--- src/rtl/ch0re_hazard_fwd_unit.sv ---
// Forwarding and hazard unit for the ch0re RV64I pipeline: shadow scoreboard of
// in-flight writers, operand bypass into ID/EX, load-use stalls, redirect flushes.
module ch0re_hazard_fwd_unit #(
    parameter  int XLEN           = 64,
    parameter  int NUM_FWD_STAGES = 3,
    parameter  int REG_ADDR_WIDTH = 5,
    parameter  int LOAD_LAT       = 2,
    parameter  int CNT_WIDTH      = 32,
    localparam int SEL_W          = $clog2(NUM_FWD_STAGES + 1)
) (
    input  logic                           clk,
    input  logic                           rst,
    input  logic                           i_hold,
    input  logic                           i_id_valid,
    input  logic [REG_ADDR_WIDTH-1:0]      i_id_rs1,
    input  logic [REG_ADDR_WIDTH-1:0]      i_id_rs2,
    input  logic                           i_id_rs1_used,
    input  logic                           i_id_rs2_used,
    input  logic [REG_ADDR_WIDTH-1:0]      i_id_rd,
    input  logic                           i_id_wen,
    input  logic                           i_id_is_load,
    input  logic [XLEN-1:0]                i_rf_rdata1,
    input  logic [XLEN-1:0]                i_rf_rdata2,
    input  logic [NUM_FWD_STAGES*XLEN-1:0] i_stage_data,
    input  logic                           i_redirect,
    output logic [XLEN-1:0]                o_rs1_data,
    output logic [XLEN-1:0]                o_rs2_data,
    output logic [SEL_W-1:0]               o_fwd1_sel,
    output logic [SEL_W-1:0]               o_fwd2_sel,
    output logic                           o_stall,
    output logic                           o_flush_if,
    output logic                           o_flush_id,
    output logic [CNT_WIDTH-1:0]           o_stall_cycles,
    output logic [CNT_WIDTH-1:0]           o_flush_count
);

    logic [NUM_FWD_STAGES-1:0] valid_q;
    logic [NUM_FWD_STAGES-1:0] wen_q;
    logic [NUM_FWD_STAGES-1:0] load_q;
    logic [REG_ADDR_WIDTH-1:0] rd_q [NUM_FWD_STAGES];

    logic [REG_ADDR_WIDTH-1:0] src_addr [2];
    logic                      src_used [2];
    logic [XLEN-1:0]           rf_data  [2];

    logic            hit      [2];
    logic            rdy      [2];
    logic [SEL_W-1:0] sel     [2];
    logic [XLEN-1:0] fwd_data [2];

    logic stall;
    logic flush;
    logic [CNT_WIDTH-1:0] stall_cnt_q, stall_cnt_d;
    logic [CNT_WIDTH-1:0] flush_cnt_q, flush_cnt_d;

    assign src_addr[0] = i_id_rs1;
    assign src_addr[1] = i_id_rs2;
    assign src_used[0] = i_id_rs1_used;
    assign src_used[1] = i_id_rs2_used;
    assign rf_data[0]  = i_rf_rdata1;
    assign rf_data[1]  = i_rf_rdata2;

    // Scan oldest to youngest so the youngest matching writer is the one that sticks.
    always_comb begin
        for (int s = 0; s < 2; s++) begin
            // NOTE: every combinational output gets a default first so no latch is inferred.
            hit[s]      = 1'b0;
            rdy[s]      = 1'b0;
            sel[s]      = '0;
            fwd_data[s] = rf_data[s];
            for (int k = NUM_FWD_STAGES - 1; k >= 0; k--) begin
                if (src_used[s] && (src_addr[s] != '0) && valid_q[k] && wen_q[k]
                    && (rd_q[k] == src_addr[s])) begin
                    hit[s]      = 1'b1;
                    rdy[s]      = !load_q[k] || (k >= LOAD_LAT);
                    sel[s]      = SEL_W'(k + 1);
                    fwd_data[s] = i_stage_data[k*XLEN +: XLEN];
                end
            end
        end
    end

    assign o_fwd1_sel = (hit[0] && rdy[0]) ? sel[0] : '0;
    assign o_fwd2_sel = (hit[1] && rdy[1]) ? sel[1] : '0;
    assign o_rs1_data = (hit[0] && rdy[0]) ? fwd_data[0] : i_rf_rdata1;
    assign o_rs2_data = (hit[1] && rdy[1]) ? fwd_data[1] : i_rf_rdata2;

    // A redirect squashes the dependent instruction, so it never also stalls.
    assign stall = !rst && i_id_valid && !i_redirect
                   && ((hit[0] && !rdy[0]) || (hit[1] && !rdy[1]));
    assign flush = !rst && i_redirect && !i_hold;

    assign o_stall    = stall;
    assign o_flush_if = flush;
    assign o_flush_id = flush;

    always_ff @(posedge clk or posedge rst) begin
        if (rst) begin
            valid_q <= '0;
            wen_q   <= '0;
            load_q  <= '0;
            // NOTE: the scoreboard is a handful of flops, not a RAM, so clearing it on reset is cheap and required.
            for (int k = 0; k < NUM_FWD_STAGES; k++) begin
                rd_q[k] <= '0;
            end
        end else if (!i_hold) begin
            // NOTE: non-blocking assignments let every entry shift from its old neighbour in the same edge.
            for (int k = NUM_FWD_STAGES - 1; k > 0; k--) begin
                valid_q[k] <= valid_q[k-1];
                wen_q[k]   <= wen_q[k-1];
                load_q[k]  <= load_q[k-1];
                rd_q[k]    <= rd_q[k-1];
            end
            valid_q[0] <= i_id_valid && !i_redirect && !stall;
            wen_q[0]   <= i_id_wen;
            load_q[0]  <= i_id_is_load;
            rd_q[0]    <= i_id_rd;
        end
    end

    always_comb begin
        stall_cnt_d = stall_cnt_q;
        flush_cnt_d = flush_cnt_q;
        if (!i_hold) begin
            if (stall && (stall_cnt_q != '1)) stall_cnt_d = stall_cnt_q + CNT_WIDTH'(1);
            if (flush && (flush_cnt_q != '1)) flush_cnt_d = flush_cnt_q + CNT_WIDTH'(1);
        end
    end

    always_ff @(posedge clk or posedge rst) begin
        if (rst) begin
            stall_cnt_q <= '0;
            flush_cnt_q <= '0;
        end else begin
            stall_cnt_q <= stall_cnt_d;
            flush_cnt_q <= flush_cnt_d;
        end
    end

    assign o_stall_cycles = stall_cnt_q;
    assign o_flush_count  = flush_cnt_q;

endmodule

--- config.mk ---
export PLATFORM = asap7
export DESIGN_NAME = ch0re_hazard_fwd_unit
export DESIGN_NICKNAME = d
export VERILOG_FILES = /design/src/rtl/ch0re_hazard_fwd_unit.sv
export SDC_FILE = /design/constraint.sdc
export NUM_CORES = 1
export LEC_CHECK = 0
export ABC_AREA = 1
export ABC_CLOCK_PERIOD_IN_PS = 887
export BUFFER_PORTS_ARGS = -buffer_cell BUFx2_ASAP7_75t_R
export CAP_MARGIN = 30
export CORE_MARGIN = 2
export CORE_UTILIZATION = 44
export CORNER = WC
export DETAILED_ROUTE_END_ITERATION = 8
export PLACE_DENSITY = 0.78
export SYNTH_ARGS = -nofsm -noshare
export SYNTH_HDL_FRONTEND = slang
export SYNTH_SLANG_ARGS = --single-unit
--- constraint.sdc ---
# times in ps, capacitances in fF
create_clock -name clk -period 887 [get_ports clk]
set_clock_uncertainty 15 [all_clocks]
set_input_delay 133.05 -clock clk [delete_from_list [all_inputs] [get_ports clk]]
set_output_delay 133.05 -clock clk [all_outputs]
set_load 2 [all_outputs]
--- asap7_excerpts/config.mk ---
# Some lines of asap7/config.mk
# The design's config.mk overrides what is set with ?=.
export DONT_USE_CELLS          = *x1p*_ASAP7* *xp*_ASAP7*
export DONT_USE_CELLS          += SDF* ICG*
export MIN_ROUTING_LAYER       ?= M2
export MIN_CLK_ROUTING_LAYER   ?= M4
export MAX_ROUTING_LAYER       ?= M7
--- asap7_excerpts/tech.lef ---
# Some lines of asap7/lef/asap7_tech_1x_201209.lef
LAYER M2
  TYPE ROUTING ;
  DIRECTION HORIZONTAL ;
  WIDTH 0.018 ;
  PITCH 0.045 0.036 ;
END M2
LAYER M3
  TYPE ROUTING ;
  DIRECTION VERTICAL ;
  PITCH 0.036 ;
  WIDTH 0.018 ;
END M3
LAYER M4
  TYPE ROUTING ;
  DIRECTION HORIZONTAL ;
  PITCH 0.048 ;
  WIDTH 0.024 ;
END M4
LAYER M5
  TYPE ROUTING ;
  DIRECTION VERTICAL ;
  PITCH 0.048 ;
  WIDTH 0.024 ;
END M5
LAYER M6
  TYPE ROUTING ;
  DIRECTION HORIZONTAL ;
  PITCH 0.064 ;
  WIDTH 0.032 ;
END M6
LAYER M7
  TYPE ROUTING ;
  DIRECTION VERTICAL ;
  PITCH 0.064 ;
  WIDTH 0.032 ;
  TYPE ROUTING ;
  DIRECTION VERTICAL ;
END M7
# Some lines of asap7/lef/asap7sc7p5t_28_R_1x_220121a.lef
SITE asap7sc7p5t
  CLASS CORE ;
  SIZE 0.054 BY 0.270 ;
END asap7sc7p5t
--- asap7_excerpts/setRC.tcl ---
# Some lines of asap7/setRC.tcl
# kohm/um and fF/um, for estimates until the routed wires are extracted.
set_layer_rc -layer M2 -resistance 4.62311E-02 -capacitance 1.84542E-01
set_layer_rc -layer M3 -resistance 3.63251E-02 -capacitance 1.53955E-01
set_layer_rc -layer M4 -resistance 2.03083E-02 -capacitance 1.89434E-01
set_layer_rc -layer M5 -resistance 1.93005E-02 -capacitance 1.71593E-01
set_layer_rc -layer M6 -resistance 1.18619E-02 -capacitance 1.76146E-01
set_layer_rc -layer M7 -resistance 1.25311E-02 -capacitance 1.47030E-01
set_wire_rc -signal -resistance 3.23151E-02 -capacitance 1.73323E-01
set_wire_rc -clock -resistance 5.13971E-02 -capacitance 1.44549E-01
--- asap7_excerpts/cells.lib ---
/* Excerpt of the cell library that the flow read, with its values unchanged. It holds, for a
   selection of cell families, the type with the most total area after synthesis of run 1. It also
   covers part of the worst setup path after layout of run 1. Some of that path's arcs have their
   delay table, in full. Further tables are examples, with their first few index points only. All
   files have the units and conditions of the first. Everything else is left out. */
/* asap7/lib/NLDM/asap7sc7p5t_AO_RVT_SS_nldm_211120.lib.gz */
library (asap7sc7p5t_AO_RVT_SS_nldm_211120) {
  delay_model : table_lookup;
  capacitive_load_unit (1,ff);
  leakage_power_unit : "1pW";
  time_unit : "1ps";
  voltage_unit : "1V";
  input_threshold_pct_fall : 50;
  input_threshold_pct_rise : 50;
  nom_temperature : 100;
  nom_voltage : 0.63;
  output_threshold_pct_fall : 50;
  output_threshold_pct_rise : 50;
  slew_lower_threshold_pct_fall : 10;
  slew_lower_threshold_pct_rise : 10;
  slew_upper_threshold_pct_fall : 90;
  slew_upper_threshold_pct_rise : 90;
  operating_conditions (PVT_0P63V_100C) {
    process : 1;
    temperature : 100;
    voltage : 0.63;
  }
  power_lut_template (power_template_7x7_x1) {
    variable_1 : input_transition_time;
    variable_2 : total_output_net_capacitance;
  }
  cell (AOI21x1_ASAP7_75t_R) {
    area : 0.11664;
    leakage_power () {
      value : 1808.77;
    }
    pin (Y) {
      direction : output;
      function : "(!A1 * !B) + (!A2 * !B)";
      max_capacitance : 23.04;
      internal_power () {
        related_pin : "B";
        when : "(!A1 * !A2)";
        rise_power (power_template_7x7_x1) {
          index_1 ("5, 10, 20");
          index_2 ("0.36, 0.72");
          values ( \
            "0.200652, 0.203109", \
            "0.197194, 0.198497", \
            "0.193203, 0.194486" \
          );
        }
      }
    }
    pin (A1) {
      direction : input;
      capacitance : 1.02945;
    }
    pin (A2) {
      direction : input;
      capacitance : 0.885352;
    }
    pin (B) {
      direction : input;
      capacitance : 1.06635;
    }
  }
}
/* asap7/lib/NLDM/asap7sc7p5t_INVBUF_RVT_SS_nldm_220122.lib.gz */
library (asap7sc7p5t_INVBUF_RVT_SS_nldm_211120) {
  lu_table_template (delay_template_7x7_x1) {
    variable_1 : input_net_transition;
    variable_2 : total_output_net_capacitance;
  }
  cell (INVx1_ASAP7_75t_R) {
    area : 0.04374;
    pin (Y) {
      direction : output;
      function : "!A";
      max_capacitance : 46.08;
      timing () {
        related_pin : "A";
        timing_sense : negative_unate;
        timing_type : combinational;
        cell_fall (delay_template_7x7_x1) {
          index_1 ("5, 10, 20, 40, 80, 160, 320");
          index_2 ("0.72, 1.44, 2.88, 5.76, 11.52, 23.04, 46.08");
          values ( \
            "8.10077, 11.6397, 18.61, 32.5206, 60.4052, 116.053, 227.272", \
            "10.0385, 13.475, 20.5114, 34.4091, 62.2385, 117.783, 229.035", \
            "13.3213, 17.2632, 24.2587, 38.2193, 66.037, 121.527, 232.688", \
            "17.9629, 23.5335, 31.9242, 45.8725, 73.6283, 129.002, 240.03", \
            "24.2246, 32.2549, 44.0278, 61.344, 89.3587, 144.255, 254.776", \
            "32.7812, 43.8698, 60.0924, 84.6722, 119.795, 176.055, 286.655", \
            "43.8774, 59.4999, 82.2933, 116.631, 166.354, 236.966, 349.355" \
          );
        }
      }
    }
    pin (A) {
      direction : input;
      capacitance : 0.578766;
    }
  }
}
/* asap7/lib/NLDM/asap7sc7p5t_OA_RVT_SS_nldm_211120.lib.gz */
library (asap7sc7p5t_OA_RVT_SS_nldm_211120) {
  lu_table_template (delay_template_7x7_x1) {
    variable_1 : input_net_transition;
    variable_2 : total_output_net_capacitance;
  }
  cell (OAI21x1_ASAP7_75t_R) {
    area : 0.11664;
    pin (Y) {
      direction : output;
      function : "(!A1 * !A2) + (!B)";
      max_capacitance : 46.08;
      timing () {
        related_pin : "A1";
        timing_sense : negative_unate;
        timing_type : combinational;
        cell_rise (delay_template_7x7_x1) {
          index_1 ("5, 10, 20, 40, 80, 160, 320");
          index_2 ("0.72, 1.44, 2.88, 5.76, 11.52, 23.04, 46.08");
          values ( \
            "15.1121, 19.7883, 28.9971, 47.2945, 83.7666, 156.639, 302.286", \
            "16.5229, 21.1769, 30.4519, 48.7132, 85.1922, 158.079, 303.734", \
            "19.5484, 24.2141, 33.5061, 51.8059, 88.3018, 161.168, 306.681", \
            "24.8917, 30.4295, 39.6214, 58.0573, 94.6198, 167.424, 312.977", \
            "31.8561, 39.0261, 51.4414, 71.398, 107.616, 180.421, 324.972", \
            "40.9658, 50.5657, 66.8712, 93.0214, 134.208, 206.731, 351.596", \
            "53.2179, 65.57, 86.8311, 121.583, 175.307, 259.489, 403.246" \
          );
        }
      }
    }
    pin (A1) {
      direction : input;
      capacitance : 1.02824;
    }
    pin (A2) {
      direction : input;
      capacitance : 0.874367;
    }
    pin (B) {
      direction : input;
      capacitance : 1.16756;
    }
  }
}
/* asap7/lib/NLDM/asap7sc7p5t_SEQ_RVT_SS_nldm_220123.lib */
library (asap7sc7p5t_SEQ_RVT_SS_nldm_220123) {
  power_lut_template (passive_power_template_7x1) {
    variable_1 : input_transition_time;
  }
  cell (DFFASRHQNx1_ASAP7_75t_R) {
    area : 0.37908;
    leakage_power () {
      value : 4004.39;
    }
    pin (QN) {
      direction : output;
      function : "IQN";
      max_capacitance : 46.08;
    }
    pin (CLK) {
      direction : input;
      capacitance : 0.433982;
      internal_power () {
        when : "(!D * !RESETN * !SETN * !QN)";
        rise_power (passive_power_template_7x1) {
          index_1 ("5, 10, 20");
          values ( \
            "0.212268, 0.210696, 0.208206" \
          );
        }
      }
    }
    pin (D) {
      direction : input;
      capacitance : 0.527811;
    }
    pin (RESETN) {
      direction : input;
      capacitance : 0.704025;
    }
    pin (SETN) {
      direction : input;
      capacitance : 1.02641;
    }
    ff (IQN,IQNN) {
      clear : "!SETN";
      clocked_on : "CLK";
      next_state : "!D";
      preset : "!RESETN";
    }
  }
}
/* asap7/lib/NLDM/asap7sc7p5t_SIMPLE_RVT_SS_nldm_211120.lib.gz */
library (asap7sc7p5t_SIMPLE_RVT_SS_nldm_211120) {
  lu_table_template (delay_template_7x7_x1) {
    variable_1 : input_net_transition;
    variable_2 : total_output_net_capacitance;
  }
  cell (NAND3x2_ASAP7_75t_R) {
    area : 0.2916;
    pin (Y) {
      direction : output;
      function : "(!A) + (!B) + (!C)";
      max_capacitance : 92.16;
      timing () {
        related_pin : "B";
        timing_sense : negative_unate;
        timing_type : combinational;
        cell_fall (delay_template_7x7_x1) {
          index_1 ("5, 10, 20, 40, 80, 160, 320");
          index_2 ("1.44, 2.88, 5.76, 11.52, 23.04, 46.08, 92.16");
          values ( \
            "12.134, 15.2937, 21.5456, 33.9836, 58.8102, 108.443, 207.619", \
            "13.7388, 16.8973, 23.1846, 35.6382, 60.4592, 110.09, 209.273", \
            "16.3351, 19.6615, 25.9633, 38.4224, 63.2704, 112.905, 212.081", \
            "19.9239, 23.9658, 31.047, 43.7361, 68.6031, 118.241, 217.244", \
            "24.6883, 29.8814, 38.719, 53.3987, 78.6868, 128.617, 228.061", \
            "29.5431, 36.976, 48.8947, 67.927, 97.989, 149.904, 248.895", \
            "32.4938, 43.1718, 60.2982, 86.1043, 125.569, 187.144, 291.489" \
          );
        }
      }
    }
    pin (A) {
      direction : input;
      capacitance : 2.46724;
    }
    pin (B) {
      direction : input;
      capacitance : 2.40927;
    }
    pin (C) {
      direction : input;
      capacitance : 2.20627;
    }
  }
  cell (NOR2x1_ASAP7_75t_R) {
    area : 0.08748;
    leakage_power () {
      value : 1352.53;
    }
    pin (Y) {
      direction : output;
      function : "(!A * !B)";
      max_capacitance : 46.08;
    }
    pin (A) {
      direction : input;
      capacitance : 0.940205;
    }
    pin (B) {
      direction : input;
      capacitance : 0.955654;
    }
  }
}
Yosys cells after proc, flatten, opt, wreduce, memory -nomap -nowiden

Index checks and enable logic that the tools add are counted.

Register bits after elaboration: 87
Output and inout bits: 199
Logic and storage cells: 91

Add/subtract/negate cells: 2
Equal/unequal tests: 8
Mux-type cells: 26
Bitwise operators: 1
Reductions and logical operators: 46

Operators with widths:

| cell                    | number |
|---|---|
| $mux W64                | 8 |
| $add A32 B1 Y32 const B | 2 |
| $ne A32 B32 Y1 const B  | 2 |
| $logic_and A1 B1 Y1     | 33 |
| $eq A5 B5 Y1            | 6 |
| $mux W2                 | 8 |
| $mux W1                 | 10 |
| $reduce_bool A5 Y1      | 2 |
| $logic_not A1 Y1        | 8 |
| $reduce_and A2 Y1       | 2 |
| $logic_or A1 B1 Y1      | 1 |
| $not A1 Y1              | 1 |

Logic depth before layout (Yosys ltp)

Gate-level depths: netlist of run 1.

Depth after elaboration: 14
Gate-level depth with buffers: 13

Worst setup path before layout of run 1

Ideal clock, no wire load.

Path type: in2out
Start: in rst
End: out o_flush_if
Data arrival time: 786.4 ps
Data required time: 739.0 ps
Slack: -47.5 ps
Stages: 4
Buffers on the path: 2
Path through: INVx1 > AND3x1 > BUFx2 > BUFx2

Longest elaborated chain between the ends: 3

RTL lines:

| what                              | line | text |
|---|---|---|
| start: declaration                | 12   | `input logic rst,` |
| $logic_not A1 Y1 (no source line) | --   |  |
| $logic_and A1 B1 Y1 (2 in a row)  | 91   | `assign flush = !rst && i_redirect && !i_hold;` |
| end: declaration                  | 31   | `output logic o_flush_if,` |

Every way passes these cells.

Worst setup path after layout of run 1

Start: reg wen_q[1]
End: out o_rs2_data[11]

Longest elaborated chain between the ends: 6
Elaborated cells on any way between the ends: 10

RTL lines:

| what                             | line | text |
|---|---|---|
| start: declaration               | 38   | `logic [NUM_FWD_STAGES-1:0] wen_q;` |
| start signal: indexed assignment | 110  | `wen_q[k] <= wen_q[k-1];` |
| $logic_and A1 B1 Y1 *            | 72   | `if (src_used[s] && (src_addr[s] != '0) && valid_q[k] && wen_q[k]` |
| $logic_and A1 B1 Y1 *            | 73   | `&& (rd_q[k] == src_addr[s])) begin` |
| $mux W1 (2 in a row)             | 72   |  |
| $logic_and A1 B1 Y1              | 86   | `assign o_rs2_data = (hit[1] && rdy[1]) ? fwd_data[1] : i_rf_rdata2;` |
| $mux W64 *                       | 86   |  |
| end: declaration                 | 27   | `output logic [XLEN-1:0] o_rs2_data,` |

Every way passes the cells marked *; elsewhere a longest branch is shown, timed or not.

Cells and area after synthesis of run 1, for the excerpt's cell types

Cells by type:

| cell                          | number | area of all instances (um2) |
|---|---|---|
| DFFASRHQNx1                   | 87     | 32.980 |
| AOI21x1                       | 193    | 22.512 |
| NOR2x1                        | 187    | 16.359 |
| OAI21x1                       | 99     | 11.547 |
| INVx1                         | 99     | 4.330 |
| NAND3x2                       | 4      | 1.166 |
| types not in the excerpt (31) | 573    | 67.622 |
| all cells                     | 1242   | 156.516 |

Cell delays on the worst setup path of the routed design of run 1

Loads are pin plus wire capacitance. Wire resistance can move a delay away from a plain table lookup.

Path type: reg2out
Launch clock arrival: 100.3 ps

Arcs:

| cell        | timing arc | edges        | wire delay to the input (ps) | input transition (ps) | fanout | load (fF) | cell delay (ps) | arrival at the output (ps) |
|---|---|---|---|---|---|---|---|---|
| DFFASRHQNx1 | CLK -> QN  | rise -> fall | 0.0                          | 51.6                  | 2      | 1.77      | 108.5           | 208.8 |
| NOR2x1      | A -> Y     | fall -> rise | 0.1                          | 48.7                  | 3      | 3.59      | 43.9            | 252.8 |
| INVx1       | A -> Y     | rise -> fall | 0.3                          | 64.0                  | 2      | 2.72      | 37.9            | 291.0 |
| NOR3x1      | C -> Y     | fall -> rise | 0.2                          | 42.3                  | 2      | 3.78      | 45.9            | 337.2 |
| NAND3x2     | B -> Y     | rise -> fall | 0.8                          | 67.1                  | 4      | 5.06      | 34.0            | 372.1 |
| NAND2x2     | B -> Y     | fall -> rise | 0.4                          | 41.5                  | 3      | 3.85      | 33.2            | 405.7 |
| INVx1       | A -> Y     | rise -> fall | 0.2                          | 45.5                  | 2      | 2.09      | 28.7            | 434.7 |
| OAI21x1     | A1 -> Y    | fall -> rise | 0.1                          | 32.0                  | 3      | 2.75      | 36.2            | 471.0 |
| BUFx10      | A -> Y     | rise -> rise | 0.3                          | 53.4                  | 73     | 70.57     | 65.2            | 536.5 |
| NOR2x1      | B -> Y     | rise -> fall | 53.5                         | 199.5                 | 1      | 1.16      | 48.8            | 638.8 |
| AOI21x1     | B -> Y     | fall -> rise | 0.1                          | 51.1                  | 1      | 0.58      | 25.1            | 663.9 |
| BUFx2       | A -> Y     | rise -> rise | 0.0                          | 44.4                  | 1      | 2.40      | 41.2            | 705.1 |

Data arrival time: 705.4 ps
Data required time: 738.9 ps
Slack: 33.5 ps

==> results.sh, run 1 <==
export IMPL_critPathLaunchType="flip-flop"
export IMPL_grt_ovfl_total=0
export IMPL_drive_gt1_frac=0.429
export IMPL_vias=15000
export IMPL_wl_m4_mm=1.00
export IMPL_slowest_stage="DFFASRHQNx1"
export IMPL_grt_use_m3=0.248
export IMPL_synthTopCellsByArea="DFFASRHQNx1 21%, AOI21x1 14%, NOR2x1 10%, OAI21x1 7.4%, AOI221x1 6.7%"
export IMPL_critPathArrivalTime_ps=705
export IMPL_clock_path_buffers=2
export IMPL_synth_seq_area_share=0.211
export IMPL_cts_sinks=87
export IMPL_setup_tns_ps=0
export IMPL_cp_cell_sequence="NOR2x1 > INVx1 > NOR3x1 > NAND3x2 > NAND2x2 > INVx1 > OAI21x1 > BUFx10 > NOR2x1 > AOI21x1 > BUFx2"
export IMPL_tightest_slew_ps=243
export IMPL_relSlewSlack=0.241
export IMPL_wl_per_cell_um=3.04
export IMPL_routedLengthm2_mm=1.87
export IMPL_ios=543
export IMPL_syn_inst=1242
export IMPL_cts_buffers=9
export IMPL_place_port_buffers=542
export IMPL_diodes=0
export IMPL_initial_core_util=0.447
export IMPL_clk_pin_slew_ps=52
export IMPL_seqCellArea_um2=33.0
export IMPL_use_m2=0.261
export IMPL_hold_violations=0
export IMPL_synth_top_flop_cell="DFFASRHQNx1"
export IMPL_synth_warning_count=1
export IMPL_h_tree_depth=3
export IMPL_synth_top_area_frac=0.211
export IMPL_drt_first_pass_iters=4
export IMPL_synthDistinctLibCells=37
export IMPL_path_max_fanout=73
export IMPL_root_buffer="BUFx4"
export IMPL_crit_type="flip-flop to output pin"
export IMPL_power_density_nw_per_um2=1170
export IMPL_die_width_um=22.9
export IMPL_grt_max_degree=74
export IMPL_grt_pass1_vias=13400
export IMPL_drv_cap=0
export IMPL_max_stage_delay_ps=109
export IMPL_end_kind="output pin"
export IMPL_place_gp_congestion=0.677
export IMPL_core_area_um2=350
export IMPL_p_leak_uw=2.26
export IMPL_nFillCells=1875
export IMPL_yosys_area_top_type="DFFASRHQNx1"
export IMPL_dr_wl_m3_mm=2.62
export IMPL_cp_buffers_inverters=4
export IMPL_rsz0062_at_grt="no"
export IMPL_cp_top_family="simple AND/OR/NAND/NOR gates"
export IMPL_die_area_um2=523
export IMPL_antenna_left=0
export IMPL_hp_class="input port to flip-flop"
export IMPL_ys_ff_latch=87
export IMPL_synthTopCellsByCount="193 x AOI21x1, 187 x NOR2x1, 99 x INVx1, 99 x OAI21x1, 87 x DFFASRHQNx1"
export IMPL_setup_viol=0
export IMPL_cts_tree="done"
export IMPL_postSynth_asyncResetShare=1.00
export IMPL_layout_nets=2172
export IMPL_multiInputGateArea_um2=111
export IMPL_synth_area_um2=157
export IMPL_hold_buffers=0
export IMPL_p_total_uw=237
export IMPL_cp_required_ps=739
export IMPL_gr_usage_m4=0.0847
export IMPL_dpl_hpwl_mm=5.08
export IMPL_drt_total_wl_mm=5.99
export IMPL_irDropWorstVdd_v=0.000611
export IMPL_fin_crit_sh=0.962
export IMPL_drt_iter0_drc=266
export IMPL_grt_pass1_wl_mm=8.62
export IMPL_grt_usage=0.133
export IMPL_viasPerCell=7.59
export IMPL_avgSynthCellArea_um2=0.126
export IMPL_final_max_slew_viol_count=0
export IMPL_die_y_um=22.9
export IMPL_yosysMostFrequentCell="AOI21x1"
export IMPL_fp_row_count=69
export IMPL_area_growth_synth_to_final_pct=29.5
export IMPL_period_minus_slack_ps=853
export IMPL_top_usage_layer="M2"
export IMPL_insertion_delay_ps=101
export IMPL_outcome="finished, final reports clean"
export IMPL_drc=0
export IMPL_max_freq_mhz=1170
-- worst paths after layout --
path | cells after the start | slack, ps | startpoint | end
setup / recovery | 11 | 34 | wen_q[1] | o_rs2_data[11]
hold / removal | 2 | 36 | i_id_rd[4] | rd_q[14]
setup reg to reg | 13 | 102 | rd_q[12] | o_stall_cycles[30]
hold reg to reg | 1 | 77 | o_flush_count[31] | o_flush_count[31]
max in group asynchronous | 3 | 613 | rst | o_stall_cycles[28]
min in group asynchronous | 2 | 41 | rst | o_flush_count[15]
-- final cells by class --
cell class | instances | share of cell area
Inverter | 107 | 0.0242
Sequential cell | 87 | 0.163
Multi-Input combinational cell | 953 | 0.547
Clock buffer | 9 | 0.00453
Timing Repair Buffer | 583 | 0.215
Tap cell | 138 | 0.0198
Clock inverter | 7 | 0.00813
Tie cell | 87 | 0.0188
-- flip-flops by register name, indices dropped and copies added (netlist names) --
register / flops
o_flush_count: 32
o_stall_cycles: 32
rd_q: 15
valid_q: 3
wen_q: 3
load_q: 2
-- cells in the final DEF, fill, tap and decap left out, drive strengths merged, types with 51 or more instances in the layout --
cell | Yosys | layout
BUF | 94 | 592
AOI21 | 193 | 193
NOR2 | 192 | 192
INV | 107 | 110
OAI21 | 99 | 99
NAND2 | 89 | 89
DFFASRHQN | 87 | 87
TIEHI | 1 | 87
AO22 | 77 | 77
AOI221 | 51 | 51
-- power breakdown --
part / total (uW) / internal (uW) / switching (uW)
combinational: 106 / 50.1 / 53.6
clock: 57.7 / 19.6 / 38.1
sequential: 73.7 / 67.7 / 5.83
-- per-stage QoR --
| step | std cells | utilization | hold slack, ps | instance area (um^2) | setup slack, ps |
|---|---|---|---|---|---|
| 2_1_floorplan | 1328 | - | 71.1 | 160 | 201 |
| 3_3_place_gp | 1944 | 0.569 | 74.8 | 199 | 65.3 |
| 3_5_place_dp | 1944 | 0.569 | 75.9 | 199 | 55.2 |
| 4_1_cts | 1965 | 0.577 | 35.1 | 202 | 9.06 |
| 5_1_grt | 1971 | 0.579 | 28.8 | 203 | 5.18 |
| 6_report | 1971 | 0.579 | 36.4 | 203 | 33.5 |
-- cell families (layout without fill, tap and decap cells) --
group / Yosys count / after routing / share of synthesized area
flops: 87 / 87 / 0.211
compound gates: 481 / 481 / 0.387
simple gates: 400 / 400 / 0.247
xor+xnor: 72 / 72 / 0.0738
other cells: 1 / 87 / 0.000279
buf+inv: 201 / 706 / 0.0811
-- worst register-to-register path, stage by stage, from the launching register on --
cell,delay (ps)
DFFASRHQNx1,104
BUFx2,48
XNOR2x2,60
NOR3x1,33
NAND3x2,30
INVx4,24
BUFx4,83
NOR2x2,76
INVx2,20
OAI21x1,19
AOI21x1,49
NAND2x2,57
BUFx3,85
OAI21x1,43
-- routing by layer --
| layer | share of wire | vias to the layer above |
|---|---|---|
| M4 | 0.17 | 335 |
| M1 | - | 5343 |
| M5 | 0.083 | 2 |
| M6 | 0 | 0 |
| M2 | 0.31 | 7949 |
| M3 | 0.44 | 1340 |
| M7 | 0 | - |
-- repair_timing --
action	CTS	global route
setup buffers	5	6
resized for setup	0	5
pin swaps	0	0
setup endpoints to repair	18	37
gates cloned	0	0
No activity file was read; power rests on OpenSTA's default activity.
==> run 2, diff against run 1 <==
--- a/config.mk
+++ b/config.mk
@@ -10,10 +10,10 @@
 export BUFFER_PORTS_ARGS = -buffer_cell BUFx2_ASAP7_75t_R
 export CAP_MARGIN = 30
 export CORE_MARGIN = 2
-export CORE_UTILIZATION = 44
+export CORE_UTILIZATION = 46
 export CORNER = WC
 export DETAILED_ROUTE_END_ITERATION = 8
-export PLACE_DENSITY = 0.78
+export PLACE_DENSITY = 0.81
 export SYNTH_ARGS = -nofsm -noshare
 export SYNTH_HDL_FRONTEND = slang
 export SYNTH_SLANG_ARGS = --single-unit
==> results.sh, run 2 (same netlist as run 1, synthesis figures left out) <==
export IMPL_critPathArrivalTime_ps=704
export IMPL_crit_type="flip-flop to output pin"
export IMPL_grt_pass1_vias=13500
export IMPL_cts_sinks=87
export IMPL_reg2regPathDepth=12
export IMPL_fin_crit_sh=0.961
export IMPL_layout_common_cells="563 x BUFx2, 193 x AOI21x1, 187 x NOR2x1"
export IMPL_gr_usage_m4=0.0840
export IMPL_outcome="finished, final reports clean"
export IMPL_r2r_end="o_stall_cycles[30]"
export IMPL_irDropWorstVdd_v=0.00118
export IMPL_core_area_um2=332
export IMPL_cts_buffers=9
export IMPL_cp_buffers_inverters=4
export IMPL_crit_end="o_rs2_data[13]"
export IMPL_die_width_um=22.4
export IMPL_viasPerCell=7.60
export IMPL_cp_required_ps=739
export IMPL_max_freq_mhz=1170
export IMPL_top_usage_layer="M3"
export IMPL_antenna_left=0
export IMPL_clock_path_buffers=2
export IMPL_hp_class="input port to async pin"
export IMPL_grt_max_degree=79
export IMPL_ios=543
export IMPL_hold_slack_ps=20.0
export IMPL_layout_nets=2178
export IMPL_final_max_slew_viol_count=0
export IMPL_critPathLaunchType="flip-flop"
export IMPL_diodes=0
export IMPL_cts_tree="done"
export IMPL_initial_core_util=0.471
export IMPL_hold_violations=0
export IMPL_die_area_um2=504
export IMPL_setup_tns_ps=0
export IMPL_slowest_stage="DFFASRHQNx1"
export IMPL_dpl_hpwl_mm=5.10
export IMPL_area_growth_synth_to_final_pct=29.9
export IMPL_drt_iter0_drc=313
export IMPL_place_gp_congestion=0.657
export IMPL_wl_per_cell_um=3.06
export IMPL_vias=15000
export IMPL_utilization=0.612
export IMPL_drv_cap=0
export IMPL_clk_pin_slew_ps=51
export IMPL_cp_depth=11
export IMPL_grt_ovfl_total=0
export IMPL_grt_use_m3=0.263
export IMPL_rsz0062_at_grt="no"
export IMPL_insertion_delay_ps=100
export IMPL_grt_pass1_wl_mm=8.56
export IMPL_use_m2=0.261
export IMPL_drt_first_pass_iters=4
export IMPL_power_density_nw_per_um2=1180
export IMPL_startpoint="rd_q[6]"
export IMPL_path_max_fanout=26
export IMPL_h_tree_depth=3
export IMPL_die_y_um=22.4
export IMPL_grt_usage=0.138
export IMPL_p_leak_uw=2.28
export IMPL_relSlewSlack=0.306
export IMPL_cp_cell_sequence="XNOR2x2 > NOR3x1 > NAND3x2 > NAND2x2 > INVx1 > OAI21x1 > BUFx6f > BUFx5 > NAND2x1 > OA21x2 > BUFx2"
export IMPL_period_minus_slack_ps=852
export IMPL_fp_row_count=67
export IMPL_cp_top_family="buffers and inverters"
export IMPL_drive_gt1_frac=0.431
export IMPL_setup_viol=0
export IMPL_end_kind="output pin"
export IMPL_drc=0
export IMPL_tightest_slew_ps=222
export IMPL_r2r_start="rd_q[5]"
export IMPL_max_stage_delay_ps=133
export IMPL_r2r_slack_ps=128
export IMPL_place_port_buffers=542
export IMPL_drt_total_wl_mm=6.04
export IMPL_root_buffer="BUFx4"
export IMPL_layout_commonest_cell="BUFx2"
==> run 2: cell count changes in the layout (fill, tap and decap cells not counted), sizes merged <==
| cell | previous run | this run |
|---|---|---|
| BUF | 592 | 598 |
==> run 2: final cells by class <==
type	instances	area [um^2]
flip-flops and latches	87	33.0
tie cells	87	3.81
multi-input cells	953	111
clock buffers	9	0.919
clock inverters	7	1.74
fillers	1728	129
well taps	134	3.91
repair buffers	589	44.2
inverters	107	4.91
==> run 2: worst min-delay path by stage <==
stage	from	endpoint	slack (ps)	depth (start not counted)
2_1_floorplan	o_flush_count[1]	o_flush_count[1]	71	1
3_3_place_gp	o_flush_count[1]	o_flush_count[1]	74	1
3_5_place_dp	o_flush_count[1]	o_flush_count[1]	75	1
4_1_cts	rst	rd_q[12]	18	2
5_1_grt	rst	rd_q[12]	13	2
6_report	rst	rd_q[12]	20	2
==> run 2: per-layer routing <==
layer	vias up	wire, um
M7	-	0
M6	2	0
M5	4	556
M2	7898	1780
M1	5355	-
M4	344	1030
M3	1382	2670
==> run 2: through the flow <==
step | area [um^2] | total power [uW] | setup WS [ps] | std cells
2_1_floorplan | 160 | 135 | 201 | 1328
3_3_place_gp | 199 | 180 | 74.6 | 1943
3_5_place_dp | 199 | 181 | 66.2 | 1943
4_1_cts | 202 | 239 | 1.92 | 1959
5_1_grt | 203 | 249 | 0.400 | 1973
6_report | 203 | 239 | 34.6 | 1973
==> run 2: power breakdown <==
part | leakage, uW | internal [uW] | switching (uW) | total, uW
Sequential | 0.182 | 67.7 | 6.33 | 74.2
Combinational | 2.07 | 50.4 | 53.9 | 106
Clock | 0.0303 | 20.0 | 38.8 | 58.9
Total | 2.28 | 138 | 99.0 | 239
==> run 2: timing repair <==
item	CTS	global route
hold buffers	0	0
setup endpoints to repair	0	50
setup buffers	0	14
gates resized for setup	0	3
==> run 3, diff against run 2 <==
--- a/config.mk
+++ b/config.mk
@@ -7,13 +7,13 @@
 export LEC_CHECK = 0
 export ABC_AREA = 1
 export ABC_CLOCK_PERIOD_IN_PS = 887
-export BUFFER_PORTS_ARGS = -buffer_cell BUFx2_ASAP7_75t_R
 export CAP_MARGIN = 30
 export CORE_MARGIN = 2
-export CORE_UTILIZATION = 46
+export CORE_UTILIZATION = 59
 export CORNER = WC
 export DETAILED_ROUTE_END_ITERATION = 8
-export PLACE_DENSITY = 0.81
+export DONT_BUFFER_PORTS = 1
+export PLACE_DENSITY = 0.8
 export SYNTH_ARGS = -nofsm -noshare
 export SYNTH_HDL_FRONTEND = slang
 export SYNTH_SLANG_ARGS = --single-unit
==> results.sh, run 3 (same netlist as run 1, synthesis figures left out) <==
export IMPL_grt_pass1_wl_mm=7.34
export IMPL_end_kind="output pin"
export IMPL_p_leak_uw=1.65
export IMPL_routedLengthm2_mm=1.31
export IMPL_power_density_nw_per_um2=1210
export IMPL_dpl_hpwl_mm=4.48
export IMPL_layout_common_cells="193 x AOI21x1, 186 x NOR2x1, 99 x OAI21x1"
export IMPL_seqPwrFrac=0.384
export IMPL_die_area_um2=412
export IMPL_setup_viol=0
export IMPL_r2r_start="rd_q[11]"
export IMPL_insertion_delay_ps=96
export IMPL_cp_cell_sequence="XNOR2x2 > NOR3x1 > NAND3x2 > NAND2x2 > INVx1 > OAI21x1 > BUFx8 > NOR2x1 > AOI21x1"
export IMPL_fin_crit_sh=0.977
export IMPL_layout_nets=1626
export IMPL_r2r_slack_ps=118
export IMPL_core_area_um2=258
export IMPL_wl_m4_mm=1.09
export IMPL_cts_sinks=87
export IMPL_slowest_stage="DFFASRHQNx1"
export IMPL_fp_row_count=59
export IMPL_nFillCells=1356
export IMPL_cts_tree="done"
export IMPL_cp_required_ps=739
export IMPL_drv_cap=0
export IMPL_grt_ovfl_total=0
export IMPL_relSlewSlack=0.254
export IMPL_setup_tns_ps=0
export IMPL_drt_total_wl_mm=5.29
export IMPL_grt_max_degree=63
export IMPL_hold_violations=0
export IMPL_intPower_uw=116
export IMPL_irDropWorstVdd_v=0.000755
export IMPL_cts_buffers=9
export IMPL_critPathArrivalTime_ps=718
export IMPL_period_minus_slack_ps=866
export IMPL_critPathLaunchType="flip-flop"
export IMPL_drt_iter0_drc=188
export IMPL_place_gp_congestion=0.615
export IMPL_dr_wl_m3_mm=2.26
export IMPL_wl_per_cell_um=3.77
export IMPL_clock_path_buffers=2
export IMPL_path_max_fanout=62
export IMPL_hold_slack_ps=16.7
export IMPL_dp_cells=1384
export IMPL_place_port_buffers=0
export IMPL_swShare=0.395
export IMPL_grt_pass1_vias=11000
export IMPL_initial_core_util=0.606
export IMPL_crit_type="flip-flop to output pin"
export IMPL_clk_pin_slew_ps=43
export IMPL_ios=543
export IMPL_drt_first_pass_iters=3
export IMPL_fin_cells=1405
export IMPL_antenna_left=0
export IMPL_root_buffer="BUFx4"
export IMPL_r2r_end="o_stall_cycles[14]"
export IMPL_utilization=0.625
export IMPL_grt_usage=0.145
export IMPL_vias=12400
export IMPL_max_freq_mhz=1150
export IMPL_drive_gt1_frac=0.187
export IMPL_drc=0
export IMPL_final_max_slew_viol_count=0
export IMPL_combPwrFrac=0.335
export IMPL_die_y_um=20.3
export IMPL_max_stage_delay_ps=131
export IMPL_net_switching_power_uw=76.9
export IMPL_h_tree_depth=3
export IMPL_cp_top_family="simple AND/OR/NAND/NOR gates"
export IMPL_hold_buffers=0
export IMPL_die_width_um=20.3
export IMPL_tightest_slew_ps=239
export IMPL_cp_buffers_inverters=2
export IMPL_area_growth_synth_to_final_pct=3.06
export IMPL_layout_commonest_cell="AOI21x1"
export IMPL_viasPerCell=8.81
export IMPL_reg2regPathDepth=12
export IMPL_rsz0062_at_grt="no"
export IMPL_outcome="finished, final reports clean"
export IMPL_diodes=0
export IMPL_p_clk_frac=0.282
export IMPL_hp_class="input port to async pin"
run 3: cell count changes in the layout (fill, tap and decap cells not counted), sizes merged:
| cell | delta |
|---|---|
| BUF | -549 |
| CKINVDC | -4 |
| INV | +1 |
run 3: stage by stage:
stage | worst slack [ps] | cell area [um^2] | power (uW)
after floorplan | 201 | 160 | 135
after global placement | 121 | 159 | 140
after detailed placement | 110 | 159 | 141
after CTS | 15.6 | 161 | 195
after global routing | 2.96 | 161 | 201
final | 20.8 | 161 | 194
run 3: metal layers:
layer  part of all wire  vias up  GRT usage
M7                    0        -          0
M6               0.0040        6    0.00575
M5                 0.11       10     0.0864
M4                 0.21      356      0.125
M3                 0.43     1174      0.269
M2                 0.25     6583      0.241
M1                    -     4252          -
run 3: worst register-to-register path: stages (launching register included):
cell,delay [ps]
DFFASRHQNx1,125
XOR2x2,63
AND3x1,50
NAND3x2,34
INVx4,49
BUFx3,90
NOR2x2,45
INVx1,25
OAI21x1,20
AOI21x1,46
NAND2x2,46
BUFx3,85
OAI21x1,44
run 3: layout make-up:
| type | count | area (um^2) | area share |
|---|---|---|---|
| multi-input combinational | 953 | 111 | 0.688 |
| clock buffer | 12 | 1.34 | 0.00832 |
| inverter | 107 | 4.91 | 0.0305 |
| tie | 87 | 3.81 | 0.0236 |
| timing repair buffer | 37 | 3.48 | 0.0216 |
| tap | 118 | 3.44 | 0.0213 |
| sequential | 87 | 33.0 | 0.204 |
| clock inverter | 4 | 0.350 | 0.00217 |
run 3: worst max-delay path by stage:
stage	start	end	depth (start not counted)
floorplan	rst	o_flush_if	4
global placement	i_id_rs2[1]	o_stall_cycles[15]	12
detailed placement	i_id_rs2[1]	o_stall_cycles[14]	12
CTS	rd_q[14]	o_rs2_data[53]	9
global route	rd_q[7]	o_rs2_data[57]	9
finish	rd_q[8]	o_rs2_data[57]	9
run 3: power by group through the flow:
stage | sequential (uW) | combinational [uW] | clock [uW]
final | 74.7 | 65.1 | 54.8
after global routing | 75.0 | 67.9 | 57.8
after CTS | 74.8 | 64.6 | 55.4
after floorplan | 75.0 | 59.6 | 0
after global placement | 76.5 | 63.9 | 0
after detailed placement | 76.7 | 64.5 | 0
run 3: timing repair:
item | CTS | global route
resized for setup | 0 | 3
setup buffers | 0 | 5
endpoints found under the setup margin | 0 | 17
